===== src/rtl/store_pkg.sv =====
// Shared types for the store path: request size, fault cause and FSM state encodings.
package store_pkg;

  typedef enum logic [1:0] {
    SZ_BYTE = 2'b00,
    SZ_HALF = 2'b01,
    SZ_WORD = 2'b10,
    SZ_ILL  = 2'b11
  } size_e;

  typedef enum logic [1:0] {
    CAUSE_NONE    = 2'b00,
    CAUSE_ALIGN   = 2'b01,
    CAUSE_BUS     = 2'b10,
    CAUSE_TIMEOUT = 2'b11
  } cause_e;

  typedef enum logic [1:0] {
    ST_IDLE  = 2'b00,
    ST_ISSUE = 2'b01,
    ST_RESP  = 2'b10,
    ST_FAULT = 2'b11
  } state_e;

endpackage


===== src/rtl/store_lane_align.sv =====
// Byte-lane replication, strobe generation and alignment check for a store request.
module store_lane_align
  import store_pkg::*;
(
  input  size_e       size,
  input  logic [1:0]  offset,
  input  logic [31:0] data,
  output logic [31:0] wdata,
  output logic [3:0]  strb,
  output logic        misaligned
);

  // NOTE: every output gets a default before the case so no path can infer a latch.
  always_comb begin
    wdata      = data;
    strb       = 4'b1111;
    misaligned = 1'b0;
    unique case (size)
      SZ_BYTE: begin
        wdata = {4{data[7:0]}};
        strb  = 4'b0001 << offset;
      end
      SZ_HALF: begin
        wdata      = {2{data[15:0]}};
        strb       = 4'b0011 << offset;
        misaligned = offset[0];
      end
      SZ_WORD: begin
        misaligned = (offset != 2'b00);
      end
      default: begin
        strb       = 4'b0000;
        misaligned = 1'b1;
      end
    endcase
  end

endmodule


===== src/rtl/store_unit.sv =====
// Store unit: one handshaked data-memory write per request, with alignment and bus fault reporting.
// Optional RESP-state timeout is built only when STORE_TIMEOUT_EN is defined.
module store_unit
  import store_pkg::*;
#(
  parameter int ADDR_W         = 32,
  parameter int TIMEOUT_CYCLES = 256
) (
  input  logic              clk,
  input  logic              rst,
  input  logic              req_valid,
  output logic              req_ready,
  input  logic [ADDR_W-1:0] req_addr,
  input  logic [31:0]       req_data,
  input  logic [1:0]        req_size,
  output logic              mem_wvalid,
  input  logic              mem_wready,
  output logic [ADDR_W-1:0] mem_waddr,
  output logic [31:0]       mem_wdata,
  output logic [3:0]        mem_wstrb,
  input  logic              mem_bvalid,
  input  logic              mem_berr,
  output logic              done,
  output logic              err,
  output logic [1:0]        err_cause,
  output logic [ADDR_W-1:0] err_addr
);

  state_e            state_q, state_d;
  logic [ADDR_W-1:0] waddr_q, waddr_d;
  logic [31:0]       wdata_q, wdata_d;
  logic [3:0]        wstrb_q, wstrb_d;
  logic [ADDR_W-1:0] err_addr_q, err_addr_d;
  logic              done_q, done_d;
  logic              err_q, err_d;
  cause_e            cause_q, cause_d;

  logic [31:0] lane_wdata;
  logic [3:0]  lane_strb;
  logic        lane_misaligned;
  logic        timeout_hit;

  store_lane_align u_align (
    .size       (size_e'(req_size)),
    .offset     (req_addr[1:0]),
    .data       (req_data),
    .wdata      (lane_wdata),
    .strb       (lane_strb),
    .misaligned (lane_misaligned)
  );

`ifdef STORE_TIMEOUT_EN
  localparam int CNT_W = $clog2(TIMEOUT_CYCLES);
  logic [CNT_W-1:0] cnt_q, cnt_d;

  // Cleared while waiting in ISSUE so it starts at zero on entry to RESP.
  always_comb begin
    cnt_d = cnt_q;
    if (state_q == ST_ISSUE)     cnt_d = '0;
    else if (state_q == ST_RESP) cnt_d = cnt_q + CNT_W'(1);
  end

  assign timeout_hit = (state_q == ST_RESP) && (cnt_q == CNT_W'(TIMEOUT_CYCLES - 1));

  always_ff @(posedge clk) begin
    if (rst) cnt_q <= '0;
    else     cnt_q <= cnt_d;
  end
`else
  wire unused_timeout_cycles = (TIMEOUT_CYCLES != 0);
  assign timeout_hit = 1'b0;
`endif

  assign req_ready  = (state_q == ST_IDLE);
  assign mem_wvalid = (state_q == ST_ISSUE);
  assign mem_waddr  = waddr_q;
  assign mem_wdata  = wdata_q;
  assign mem_wstrb  = wstrb_q;
  assign done       = done_q;
  assign err        = err_q;
  assign err_cause  = cause_q;
  assign err_addr   = err_addr_q;

  always_comb begin
    state_d    = state_q;
    waddr_d    = waddr_q;
    wdata_d    = wdata_q;
    wstrb_d    = wstrb_q;
    err_addr_d = err_addr_q;
    done_d     = 1'b0;
    err_d      = 1'b0;
    cause_d    = CAUSE_NONE;
    unique case (state_q)
      ST_IDLE: begin
        if (req_valid) begin
          waddr_d    = {req_addr[ADDR_W-1:2], 2'b00};
          wdata_d    = lane_wdata;
          err_addr_d = req_addr;
          if (lane_misaligned) begin
            wstrb_d = 4'b0000;
            state_d = ST_FAULT;
            done_d  = 1'b1;
            err_d   = 1'b1;
            cause_d = CAUSE_ALIGN;
          end else begin
            wstrb_d = lane_strb;
            state_d = ST_ISSUE;
          end
        end
      end
      ST_ISSUE: begin
        if (mem_wready) state_d = ST_RESP;
      end
      ST_RESP: begin
        // A response on the expiry cycle still completes normally.
        if (mem_bvalid) begin
          state_d = ST_IDLE;
          done_d  = 1'b1;
          err_d   = mem_berr;
          cause_d = mem_berr ? CAUSE_BUS : CAUSE_NONE;
        end else if (timeout_hit) begin
          state_d = ST_IDLE;
          done_d  = 1'b1;
          err_d   = 1'b1;
          cause_d = CAUSE_TIMEOUT;
        end
      end
      default: state_d = ST_IDLE;
    endcase
  end

  // NOTE: sequential state uses non-blocking assignments; reset is synchronous, so it sits inside the clocked branch.
  always_ff @(posedge clk) begin
    if (rst) begin
      state_q    <= ST_IDLE;
      waddr_q    <= '0;
      wdata_q    <= '0;
      wstrb_q    <= '0;
      err_addr_q <= '0;
      done_q     <= 1'b0;
      err_q      <= 1'b0;
      cause_q    <= CAUSE_NONE;
    end else begin
      state_q    <= state_d;
      waddr_q    <= waddr_d;
      wdata_q    <= wdata_d;
      wstrb_q    <= wstrb_d;
      err_addr_q <= err_addr_d;
      done_q     <= done_d;
      err_q      <= err_d;
      cause_q    <= cause_d;
    end
  end

endmodule


===== config.mk =====
export PLATFORM = asap7
export DESIGN_NAME = store_unit
export DESIGN_NICKNAME = d
export VERILOG_FILES = /design/src/rtl/store_pkg.sv /design/src/rtl/store_lane_align.sv /design/src/rtl/store_unit.sv
export SDC_FILE = /design/constraint.sdc
export NUM_CORES = 1
export LEC_CHECK = 0
export BUFFER_PORTS_ARGS = -buffer_cell BUFx2_ASAP7_75t_R
export CAP_MARGIN = 20
export CORE_MARGIN = 1
export CORE_UTILIZATION = 35
export CORNER = BC
export CTS_CLUSTER_SIZE = 20
export DETAILED_ROUTE_END_ITERATION = 7
export SETUP_SLACK_MARGIN = 10.0
export SLEW_MARGIN = 10
export SYNTH_ARGS = -nofsm -noshare
export SYNTH_HDL_FRONTEND = slang
export SYNTH_HIERARCHICAL = 1
export SYNTH_MINIMUM_KEEP_SIZE = 0
export SYNTH_SLANG_ARGS = --single-unit

===== constraint.sdc =====
# times in ps, capacitances in fF
create_clock -name clk -period 160 [get_ports clk]
set_clock_uncertainty 10 [all_clocks]
set_input_delay 24 -clock clk [delete_from_list [all_inputs] [get_ports clk]]
set_output_delay 24 -clock clk [all_outputs]
set_load 1 [all_outputs]

Word-level counts from Yosys, hierarchy flattened

Cells that the tools add are included.

Equal/unequal tests: 7
Shift-type cells: 2
Muxes and demuxes: 20
Reduce and logical (&&, ||, !) cells: 5

Operator list:

| kind                | count |
|---|---|
| $pmux 32 s2         | 1 |
| $mux 2              | 6 |
| $pmux 4 s3          | 1 |
| $mux 1              | 6 |
| $pmux 2 s3          | 1 |
| $eq 2x1->1 const B  | 2 |
| $eq 2x2->1 const B  | 2 |
| $logic_not 2->1     | 2 |
| $mux 4              | 1 |
| $ne 2x2->1 const B  | 2 |
| $pmux 1 s2          | 2 |
| $pmux 2 s2          | 1 |
| $shl 1x2->4 const A | 1 |
| $shl 2x2->4 const A | 1 |
| $pmux 1 s3          | 1 |
| $reduce_and 3->1    | 1 |
| $ne 2x1->1 const B  | 1 |
| $reduce_and 2->1    | 1 |
| $reduce_bool 2->1   | 1 |

Register bits: 104
Input bits: 72
Output and inout port bits: 106
Word-level logic and storage cells: 42

Depth between registers and ports, before layout

Gate-level depths: netlist (run 1).

Depth in word-level cells: 5
Mapped depth: 6
Mapped depth without buffers: 6

Hierarchy

The synthesis (run 1) kept the hierarchy.

Modules (own cells, without submodules):

| module           | times used | cells each | area each (µm²) | sequential area each (µm²) |
|---|---|---|---|---|
| store_unit       | 1          | 364        | 45.475          | 21.578 |
| store_lane_align | 1          | 94         | 8.384           | 0.000 |

Least setup slack after synthesis (run 1)

Ideal clock, no wire load.

Kind: register to register
From: register state_q[1]
To: register err_addr_q[0] (netlist: err_addr[0])
Setup time: 15.2 ps
Data arrival time: 137.5 ps
Setup slack: -2.7 ps
Stages on the path, launching flop included: 5
Path buffers: 2
Period minus slack after synthesis: 162.7 ps
Cell sequence: DFFHQNx1 -> AND3x4 -> BUFx3 -> BUFx3 -> OA211x2

Word-level cells in the longest chain between the ends: 2

RTL lines:

| what                              | RTL line          | source |
|---|---|---|
| start, declared                   | store_unit.sv:29  | `state_e state_q, state_d;` |
| start signal, assigned            | store_unit.sv:144 | `state_q <= state_d;` |
| $logic_not 2->1                   | store_unit.sv:93  | `unique case (state_q)` |
| $reduce_and 2->1 (no source line) | n/a               |  |
| end signal, assigned              | store_unit.sv:148 | `err_addr_q <= err_addr_d;` |
| end, declared                     | store_unit.sv:33  | `logic [ADDR_W-1:0] err_addr_q, err_addr_d;` |

Every way passes these cells.
A chain may end at the register's enable or synchronous reset.

Worst setup path after layout (run 1)

From: register state_q[0]
To: output port mem_wvalid

Word-level cells in the longest chain between the ends: 1

RTL lines:

| what          | RTL line         | source |
|---|---|---|
| $eq 2x1->1    | store_unit.sv:75 | `assign mem_wvalid = (state_q == ST_ISSUE);` |
| end, declared | store_unit.sv:16 | `output logic mem_wvalid,` |

Every way passes these cells.

==> run_results.csv, run 1 <==
group,metric,value,unit
min_path,hold_class,"in2reg",
cells_and_area,drive_above_1_share,71.96,%
placed_design,dpl_cell_area,66.03,um2
cts,htreeDepth,3,
critical_path,start_kind,"flop",
sta,min_period,174.7,ps
drt,dr.first_iter.drc_count,74,
synthesis,avgSynthCellArea,0.1176,um2
floorplanning,fp.dieArea,207.5,um2
cells_and_area,final_nets,741,
drt,vias,4579,
cells_and_area,fin_util,51.54,%
sta,fmax,5724,MHz
floorplanning,fp.dieH,14.40,um
drt,wl_per_cell,1.882,um
drt,first_pass_iters,3,
cts,cts.sink_count,74,
critical_path,arrival,141,ps
drt,ant_nets,0,
cts,cts_buffers,9,
critical_path,path_cells,"BUFx6f > INVx4 > AND2x4 > BUFx6f",
drt,drc_errors,0,
sta,setup_ws,-14.69,ps
pwr,p_leak,0.05368,uW
floorplanning,die_width,14.40,um
synthesis,postSynthRegisterBits,74,
floorplanning,core,150.2,um2
placed_design,portBuffers,175,
critical_path,critPathBufInv,3,
placed_design,place_ws,-13.34,ps
cts,clk_latency,47,ps
synthesis,yosys.area_share.simple,19.17,%
cts,cts_tree,"built",
pwr,peakVddDrop,9.355,mV
sta,timing.final.crit_share,109.2,%
synthesis,syn_inst,458,
critical_path,max_stage_delay,46,ps
synthesis,synth-compound-area-share,23.93,%
sta,relSlewSlack,83.63,%
floorplanning,row_count,45,
run,drv_cap,0,
critical_path,critical_path_class,"reg2out",
cells_and_area,layout_commonest_cell,"BUFx2",
critical_path,path_delay_family,"flip-flops",
critical_path,path_common_cell,"BUFx6f",
synthesis,synth_xor_area_share,0,%
status,run_status,"complete, but fails checks",
cts,ctsRootBufferMaster,"BUFx4",
floorplanning,ios,178,
cts,clockBufferDepth,2,
global_route,globalRouteOverflowTotal,0,
pwr,power.density,28460,nW/um2
cells_and_area,final_cell_mix,"164 x BUFx2, 73 x BUFx3, 72 x DFFHQNx1, 65 x OR2x2, 64 x OA211x2",
critical_path,path_depth,4,
sta,maxSlewViolCount,0,
critical_path,critPathRequiredTime,126,ps
cells_and_area,design_area,77.43,um2
global_route,grt_pass1_wl,2.168,mm
sta,setup_viol,68,
cts,cts.clk_slew.worst_paths,19,ps
synthesis,synth_warnings,33,
sta,tightest_slew,52.38,ps
sta,hold_violations,0,
placed_design,hpwl,992.2,um
global_route,grt_max_degree,40,
drt,viasPerCell,5.993,
floorplanning,start_util,35.85,%
pwr,p_total,2204,uW
critical_path,path_max_fanout,5,
critical_path,critPathSlowestCell,"DFFHQNx2",
synthesis,synth_adder_area_share,0,%
synthesis,synth_comb_area_leader,"compound AO/OA/AOI/OAI gates",
min_path,hold_path_depth,4,
sta,rsz0062_at_grt,"true",
synthesis,ys_types,26,
global_route,grt_util_all_layers,8.264,%
critical_path,end_kind,"output pin",
placed_design,gp_congestion,0.5446,
critical_path,r2r_cells,6,
drt,finalWirelength,1.438,mm
status,failed_checks,"negative setup slack",
cells_and_area,area.growth.synth_to_final,43.77,%
global_route,grt_pass1_vias,4351,
cells_and_area,diodes,0,
synthesis,ys_seq_area_share,40.06,%
synthesis,netlist_area,53.86,um2
[tightest hold or removal path, stage by stage]
cell,delay [ps]
BUFx2,11
BUFx2,12
BUFx2,13
AND2x2,14
[kinds of logic (layout without fill, tap and decap cells)]
| family | Yosys count | count (layout) |
|---|---|---|
| buffers and inverters | 148 | 361 |
| other | 1 | 2 |
| AOI/OAI and AO/OA | 121 | 121 |
| and+or+nand+nor | 114 | 116 |
| DFF | 74 | 74 |
[Yosys cell counts]
cell type | number | share of area [%]
AND2x2 | 28 | 4.5
OR4x1 | 1 | 0.19
OA211x2 | 64 | 14
OAI21x1 | 1 | 0.22
BUFx6f | 3 | 0.81
AO21x2 | 5 | 0.95
DFFHQNx1 | 74 | 40
NAND3x2 | 1 | 0.54
TIELOx1 | 1 | 0.081
INVx1 | 77 | 6.3
AO21x1 | 33 | 5.4
BUFx2 | 58 | 7.9
AND3x4 | 1 | 0.38
AOI21x1 | 1 | 0.22
INVx2 | 2 | 0.22
AND3x1 | 6 | 0.97
OAI22x1 | 1 | 0.27
OA21x2 | 15 | 2.8
NAND2x1 | 2 | 0.32
BUFx12f | 1 | 0.49
NOR2x1 | 7 | 1.1
OR3x1 | 2 | 0.32
AND4x1 | 1 | 0.19
AO32x1 | 1 | 0.22
BUFx3 | 7 | 1.1
OR2x2 | 65 | 11
[repair_timing]
item,CTS,global route
resized for setup,40,68
endpoints found under the hold margin,19,16
setup buffers,12,10
cloned,14,0
endpoints found under the setup margin,70,129
pin swaps,3,0
hold buffers,21,16
[area by class of cell]
type                       instances  area [um2]
clock buffer                      13       2.464
inverter                          79       3.762
fill                             779       72.81
timing repair buffer             266       22.88
multi-input combinational        237       23.79
clock inverter                     3      0.2187
tap                               90       2.624
tie                                2     0.08748
sequential                        74       21.61
[flip-flops by register name (all words and copies together) (netlist names)]
signal	flops
done	1
err_addr	31
mem_wstrb	4
err_cause	2
mem_waddr	1
mem_wdata	32
err	1
state_q	2
[worst paths after layout]
check | start | endpoint | slack (ps)
setup reg to reg | state_q[0]$_SDFFE_PP0P_ | err_addr[10]$_SDFFE_PP0P_ | -13
hold / removal | mem_berr | err_cause[1]$_SDFF_PP0_ | 3
setup / recovery | state_q[0]$_SDFFE_PP0P_ | mem_wvalid | -15
hold reg to reg | mem_wstrb[2]$_SDFFE_PP0P_ | mem_wstrb[2]$_SDFFE_PP0P_ | 38
[power breakdown]
part           switching, uW  total (uW)  internal, uW
Combinational            266         676           410
Sequential              25.3         823           798
Clock                    271         705           434
[through the flow]
step / hold slack [ps] / TNS [ps] / std cells
2_1_floorplan: 16.95 / 0 / 459
3_3_place_gp: 30.27 / -258.0 / 675
3_5_place_dp: 30.63 / -294.6 / 675
4_1_cts: 0.02758 / -629.0 / 738
5_1_grt: 0.2440 / -1097 / 764
6_report: 3.094 / -699.4 / 764
[metal layers]
metal  part of all wire (%)  GRT usage (%)  up-vias  routed length (um)
M6                        0              0        0                   0
M5                      4.4          3.435        0                  63
M2                       40          18.09     2365                 581
M1                        -              -     1853                   -
M3                       45          15.52      274                 651
M4                      9.9          3.486       87                 142
M7                        0              0        -                   0
Power figures use the tool's default switching activity.
==> inputs of run 2 (changes only) <==
TNS_END_PERCENT = 20   (was default)
==> run 2 against run 1 <==
  * The flow still finishes with violations (negative setup slack)
  * Final cell count is 3.8% lower
  * Final area shrank 6.3%
  * Routed wire length decreased by 6.8%
  * Critical path type is now reg2reg
==> run_results.csv, run 2 (synthesis gave the netlist of run 1 again) <==
group,metric,value,unit
sta,fin_tns_setup,-531.4,ps
cells_and_area,diodes,0,
drt,wl_per_cell,1.823,um
cells_and_area,final_nets,712,
cts,clk_latency,46,ps
cts,cts_tree,"built",
global_route,grt_pass1_vias,4215,
global_route,grt_pass1_wl,2.025,mm
cts,cts.sink_count,74,
pwr,switching_share,27.83,%
cells_and_area,largest_reg_flops,32,
global_route,grt_util_all_layers,7.576,%
floorplanning,start_util,35.85,%
drt,m3_length,589,um
placed_design,portBuffers,175,
floorplanning,ios,178,
placed_design,hpwl,1.003,mm
drt,drc_errors,0,
critical_path,critical_path_class,"reg2reg",
cts,cts.clk_slew.worst_paths,17,ps
cts,clockBufferDepth,2,
critical_path,path_max_fanout,7,
pwr,p_leak,0.04846,uW
floorplanning,row_count,45,
sta,setup_viol,65,
sta,setup_ws,-14.37,ps
cts,ctsRootBufferMaster,"BUFx4",
sta,min_period,174.4,ps
floorplanning,fp.dieH,14.40,um
min_path,hold_class,"in2reg",
floorplanning,die_width,14.40,um
drt,vias,4433,
drt,ant_nets,0,
drt,viasPerCell,6.031,
status,run_status,"complete, but fails checks",
pwr,p_clk_share,24.7,%
cells_and_area,fill_cells,826,
sta,maxSlewViolCount,0,
placed_design,place_ws,-11.91,ps
drt,route.m4.wl,139,um
drt,m2_length,544,um
critical_path,critPathRequiredTime,189,ps
floorplanning,fp.dieArea,207.5,um2
pwr,power.density,26100,nW/um2
critical_path,start_kind,"flop",
critical_path,end_kind,"flop",
status,failed_checks,"negative setup slack",
pwr,p_total,1893,uW
sta,hold_violations,0,
cells_and_area,layout_commonest_cell,"BUFx2",
pwr,peakVddDrop,5.983,mV
pwr,pwr-share-seq,43.5,%
pwr,pwr-share-comb,31.8,%
placed_design,gp_congestion,0.5397,
sta,rsz0062_at_grt,"true",
cts,cts_buffers,9,
drt,first_pass_iters,3,
drt,finalWirelength,1.340,mm
cells_and_area,drive_above_1_share,69.77,%
pwr,p_int,1366,uW
cells_and_area,final_cell_mix,"186 x BUFx2, 72 x DFFHQNx1, 66 x INVx1, 65 x OR2x2, 64 x OA211x2",
drt,dr.first_iter.drc_count,74,
critical_path,arrival,203,ps
sta,timing.final.crit_share,109.0,%
global_route,grt_max_degree,42,
run,drv_cap,0,
cells_and_area,area.growth.synth_to_final,34.65,%
floorplanning,core,150.2,um2
cts,htreeDepth,3,
sta,whs,2.897,ps
sta,tightest_slew,48.57,ps
global_route,globalRouteOverflowTotal,0,
sta,relSlewSlack,84.82,%
pwr,p_sw,526.7,uW
sta,fmax,5735,MHz
[run 2: cell types whose count changed in the layout (fill, tap and decap cells not counted), sizes merged]
cell | previous run | this run
BUF | 279 | 251
INV | 82 | 83
AND3 | 9 | 7
[run 2: stage by stage]
| step | instance area, um2 | instances | utilization, % |
|---|---|---|---|
| after floorplan | 54.03 | 459 | - |
| after global placement | 66.38 | 677 | 44.18 |
| after detailed placement | 66.38 | 677 | 44.18 |
| after CTS | 70.13 | 711 | 46.68 |
| after global routing | 72.52 | 735 | 48.27 |
| final | 72.52 | 735 | 48.27 |
[run 2: power by group through the flow]
| stage | registers [uW] | logic, uW | clock network [uW] |
|---|---|---|---|
| floorplan | 844 | 385 | 0 |
| global placement | 847 | 540 | 0 |
| detailed placement | 847 | 542 | 0 |
| CTS | 821 | 578 | 473 |
| global route | 825 | 632 | 494 |
| finish | 823 | 602 | 468 |
[run 2: path summary, 6_finish.rpt]
check / start / slack (ps) / to / cells past startpoint
max: state_q[1]$_SDFFE_PP0P_ / -14 / err_addr[13]$_SDFFE_PP0P_ / 6
min: req_addr[22] / 3 / err_addr[22]$_SDFFE_PP0P_ / 3
max reg2reg: state_q[1]$_SDFFE_PP0P_ / -14 / err_addr[13]$_SDFFE_PP0P_ / 6
min reg2reg: mem_wstrb[2]$_SDFFE_PP0P_ / 34 / mem_wstrb[2]$_SDFFE_PP0P_ / 2
[run 2: timing repair]
action                                  in CTS  in global routing
pin swaps                                    6                  6
endpoints found under the setup margin      58                105
gates cloned                                 2                  2
setup buffers                                3                  2
endpoints found under the hold margin       10                 20
gates resized for setup                     18                 36
hold buffers                                13                 20
[run 2: routing by layer]
layer  vias to the layer above  share of wire, %  global-route usage [%]
M4                          83                10                   3.524
M7                           -                 0                       0
M6                           0                 0                       0
M3                         283                44                   13.96
M1                        1791                 -                       -
M2                        2276                41                   16.59
M5                           0               5.0                   3.178
[run 2: critical path, cell delays in order, from the launching register on]
cell	delay (ps)
DFFHQNx2	50
BUFx6f	18
NAND3x2	20
BUFx3	20
BUFx12f	13
OR2x2	13
OA211x2	19
[run 2: final cells by class]
class                      count  area [um2]  area share (%)
clock buffer                  12       1.341           1.850
multi-input combinational    235       23.28           32.11
sequential                    74       21.61           29.79
timing repair buffer         239       19.61           27.04
tie                            2     0.08748          0.1206
tap                           90       2.624           3.619
inverter                      79       3.674           5.066
clock inverter                 4      0.2916          0.4021
==> inputs of run 3 (changes only) <==
ABC_AREA = 1   (was default)
GPL_TIMING_DRIVEN = 0   (was default)
==> run 3 against run 2 <==
  * The run still ends with negative setup slack unresolved
  * Non-clock buffer count is 93 higher
  * Critical path depth stayed put
  * Clock-buffer cell count is 2 higher
  * Final area is 20% higher
  * Register-to-register slack better by 6 ps
  * Sequential power is 3.2% higher
  * Sequential cell count stayed put
  * Sequential share of layout area is 5.0 points lower
  * Area after synthesis is 12% higher
  * Via count is 9.4% higher
  * Clock power is 18% higher
  * Total power is 16% higher
  * Critical path type unchanged
  * Critical endpoint is now err_addr[26]$_SDFFE_PP0P_
  * Largest cell class unchanged
  * Largest power group unchanged
==> run_results.csv, run 3 <==
group,metric,value,unit
pwr,p_leak,0.05323,uW
floorplanning,core,170.1,um2
drt,dr.first_iter.drc_count,37,
synthesis,synth_adder_area_share,0,%
synthesis,synth_comb_area_leader,"simple AND/OR/NAND/NOR gates",
critical_path,start_kind,"flop",
synthesis,synth-compound-area-share,17.13,%
global_route,grtUsagem3,15.67,%
synthesis,synth_warnings,33,
placed_design,gp_congestion,0.5481,
cells_and_area,diodes,0,
sta,timing.final.crit_share,105.1,%
sta,fmax,5946,MHz
drt,vias,4848,
cells_and_area,fin_util,51.11,%
min_path,hold_start,"req_addr[1]",
sta,relSlewSlack,84.91,%
synthesis,ys_types,23,
synthesis,synth_top_area_share,35.66,%
cells_and_area,final_nets,879,
cts,cts_tree,"built",
critical_path,critical_path_class,"reg2reg",
synthesis,synth_ff_type,"DFFHQNx1",
status,run_status,"complete, but fails checks",
synthesis,ys_seq_area_share,35.66,%
cts,clockBufferDepth,2,
global_route,m2_usage,16.92,%
drt,finalWirelength,1.491,mm
global_route,grt.busiest_layer,"M2",
floorplanning,row_count,48,
placed_design,hpwl,1.141,mm
synthesis,postSynthRegisterBits,74,
cells_and_area,final_cell_mix,"233 x BUFx2, 126 x NOR2x1, 88 x INVx1, 78 x BUFx3, 73 x DFFHQNx1",
sta,min_period,168.2,ps
critical_path,arrival,198,ps
synthesis,yosys.area.top_type,"DFFHQNx1",
drt,first_pass_iters,3,
sta,maxSlewViolCount,0,
cts,htreeDepth,3,
status,failed_checks,"negative setup slack",
global_route,grt_pass1_wl,2.337,mm
cells_and_area,drive_above_1_share,48.89,%
critical_path,path_max_fanout,10,
floorplanning,die_width,15.15,um
pwr,peakVddDrop,6.496,mV
synthesis,netlist_top_cells_count,"126 x NOR2x1, 89 x INVx1, 74 x DFFHQNx1",
min_path,hold_class,"in2reg",
cells_and_area,fill_cells,955,
cts,clk_latency,46,ps
cts,cts.clk_slew.worst_paths,19,ps
placed_design,place_ws,-13.92,ps
pwr,power.density,25160,nW/um2
run,drv_cap,0,
min_path,hold_path_depth,4,
critical_path,r2r_cells,6,
cts,cts.sink_count,74,
synthesis,synthArstFlopShare,0,%
sta,hold_violations,0,
drt,viasPerCell,5.339,
sta,setup_ws,-8.188,ps
cells_and_area,area.growth.synth_to_final,43.64,%
cts,cts_buffers,9,
critical_path,r2r-start,"state_q[1]$_SDFFE_PP0P_",
synthesis,yosys.area_share.simple,29.66,%
critical_path,critPathRequiredTime,190,ps
synthesis,avgSynthCellArea,0.1135,um2
drt,wl_per_cell,1.642,um
sta,rsz0062_at_grt,"true",
drt,ant_nets,0,
sta,setup_viol,66,
cells_and_area,layout_commonest_cell,"BUFx2",
placed_design,portBuffers,174,
cells_and_area,largest_reg_flops,32,
synthesis,syn_inst,533,
floorplanning,ios,178,
global_route,grt_pass1_vias,5014,
floorplanning,fp.dieArea,229.5,um2
floorplanning,fp.dieH,15.15,um
cts,ctsRootBufferMaster,"BUFx4",
synthesis,synth_xor_area_share,0,%
global_route,globalRouteOverflowTotal,0,
floorplanning,start_util,35.58,%
global_route,grt_max_degree,13,
pwr,p_total,2186,uW
synthesis,yosysMostFrequentCell,"NOR2x1",
critical_path,r2r_end,"err_addr[26]$_SDFFE_PP0P_",
critical_path,r2r_slack,-8,ps
sta,tightest_slew,48.29,ps
global_route,grt_use_m4,3.243,%
min_path,holdPathEnd,"err_addr[1]$_SDFFE_PP0P_",
drt,drc_errors,0,
synthesis,synthTopCellsByArea,"DFFHQNx1 36%, NOR2x1 18%, AO21x1 10%",
synthesis,netlist_area,60.51,um2
global_route,grt_util_all_layers,7.956,%
critical_path,end_kind,"flop",
run 3: cell count changes in the layout (fill, tap and decap cells not counted), sizes merged, moves of 23 or more:
cell and change:
BUF +95, NOR2 +134, OA211 -64, AO21 +40, NAND2 +23, OR2 -65
run 3: final cells by class:
class	instances	area [um2]	share of cell area [%]
clock buffer	14	1.808	2.080
inverter	89	3.907	4.496
sequential	74	21.59	24.84
tie	2	0.08748	0.1007
tap	96	2.799	3.221
clock inverter	2	0.1750	0.2013
multi-input combinational	299	28.31	32.58
buffer	70	8.165	9.394
timing repair buffer	262	20.06	23.08
run 3: cell families after synthesis:
kind of cell | count (synthesis)
buf+inv | 159
compound gates | 107
simple gates | 192
other cells | 1
flops | 74
run 3: how the worst max path moves through the flow:
stage | from | endpoint | slack (ps) | cells past startpoint
3_5_place_dp | req_size[1] | done$_SDFF_PP0_ | -14 | 7
2_1_floorplan | state_q[1]$_SDFFE_PP0P_ | mem_wdata[30]$_SDFFE_PP0P_ | -1 | 6
5_1_grt | state_q[0]$_SDFFE_PP0P_ | mem_wdata[30]$_SDFFE_PP0P_ | -13 | 7
4_1_cts | state_q[1]$_SDFFE_PP0P_ | req_ready | -7 | 2
3_3_place_gp | req_size[1] | err$_SDFF_PP0_ | -13 | 7
6_report | state_q[1]$_SDFFE_PP0P_ | err_addr[26]$_SDFFE_PP0P_ | -8 | 6
run 3: routing by layer:
metal / vias to the layer above / wire [um]
M7: - / 0
M6: 0 / 0
M2: 2400 / 594
M3: 259 / 682
M4: 86 / 144
M5: 0 / 69
M1: 2103 / -
run 3: timing repair:
action,4_1_cts,5_1_grt
setup buffers,3,0
gates resized for setup,67,21
pin swaps,2,1
hold buffers,83,0
hold endpoints to repair,63,0
endpoints found under the setup margin,100,146
cloned,0,2
run 3: worst max-delay path, stage by stage (launching register included):
cell      delay [ps]
DFFHQNx2          51
AND2x4            21
NAND2x2           16
BUFx6f            21
BUFx6f            18
NOR2x1            10
NOR2x1             8
run 3: where the power goes:
group / switching, uW / internal, uW / total [uW]
registers: 43.0 / 806 / 849
logic: 358 / 429 / 787
clock network: 260 / 291 / 551
total: 661 / 1530 / 2190
run 3: through the flow:
stage	setup TNS (ps)	hold slack (ps)	std cells	cell area, um2
CTS	-231.3	0.002824	906	86.02
global placement	-467.2	31.17	804	76.40
detailed placement	-513.7	31.22	804	76.40
finish	-347.2	0.9236	908	86.91
floorplan	-3.668	18.41	534	60.92
global route	-850.1	0.04340	908	86.91
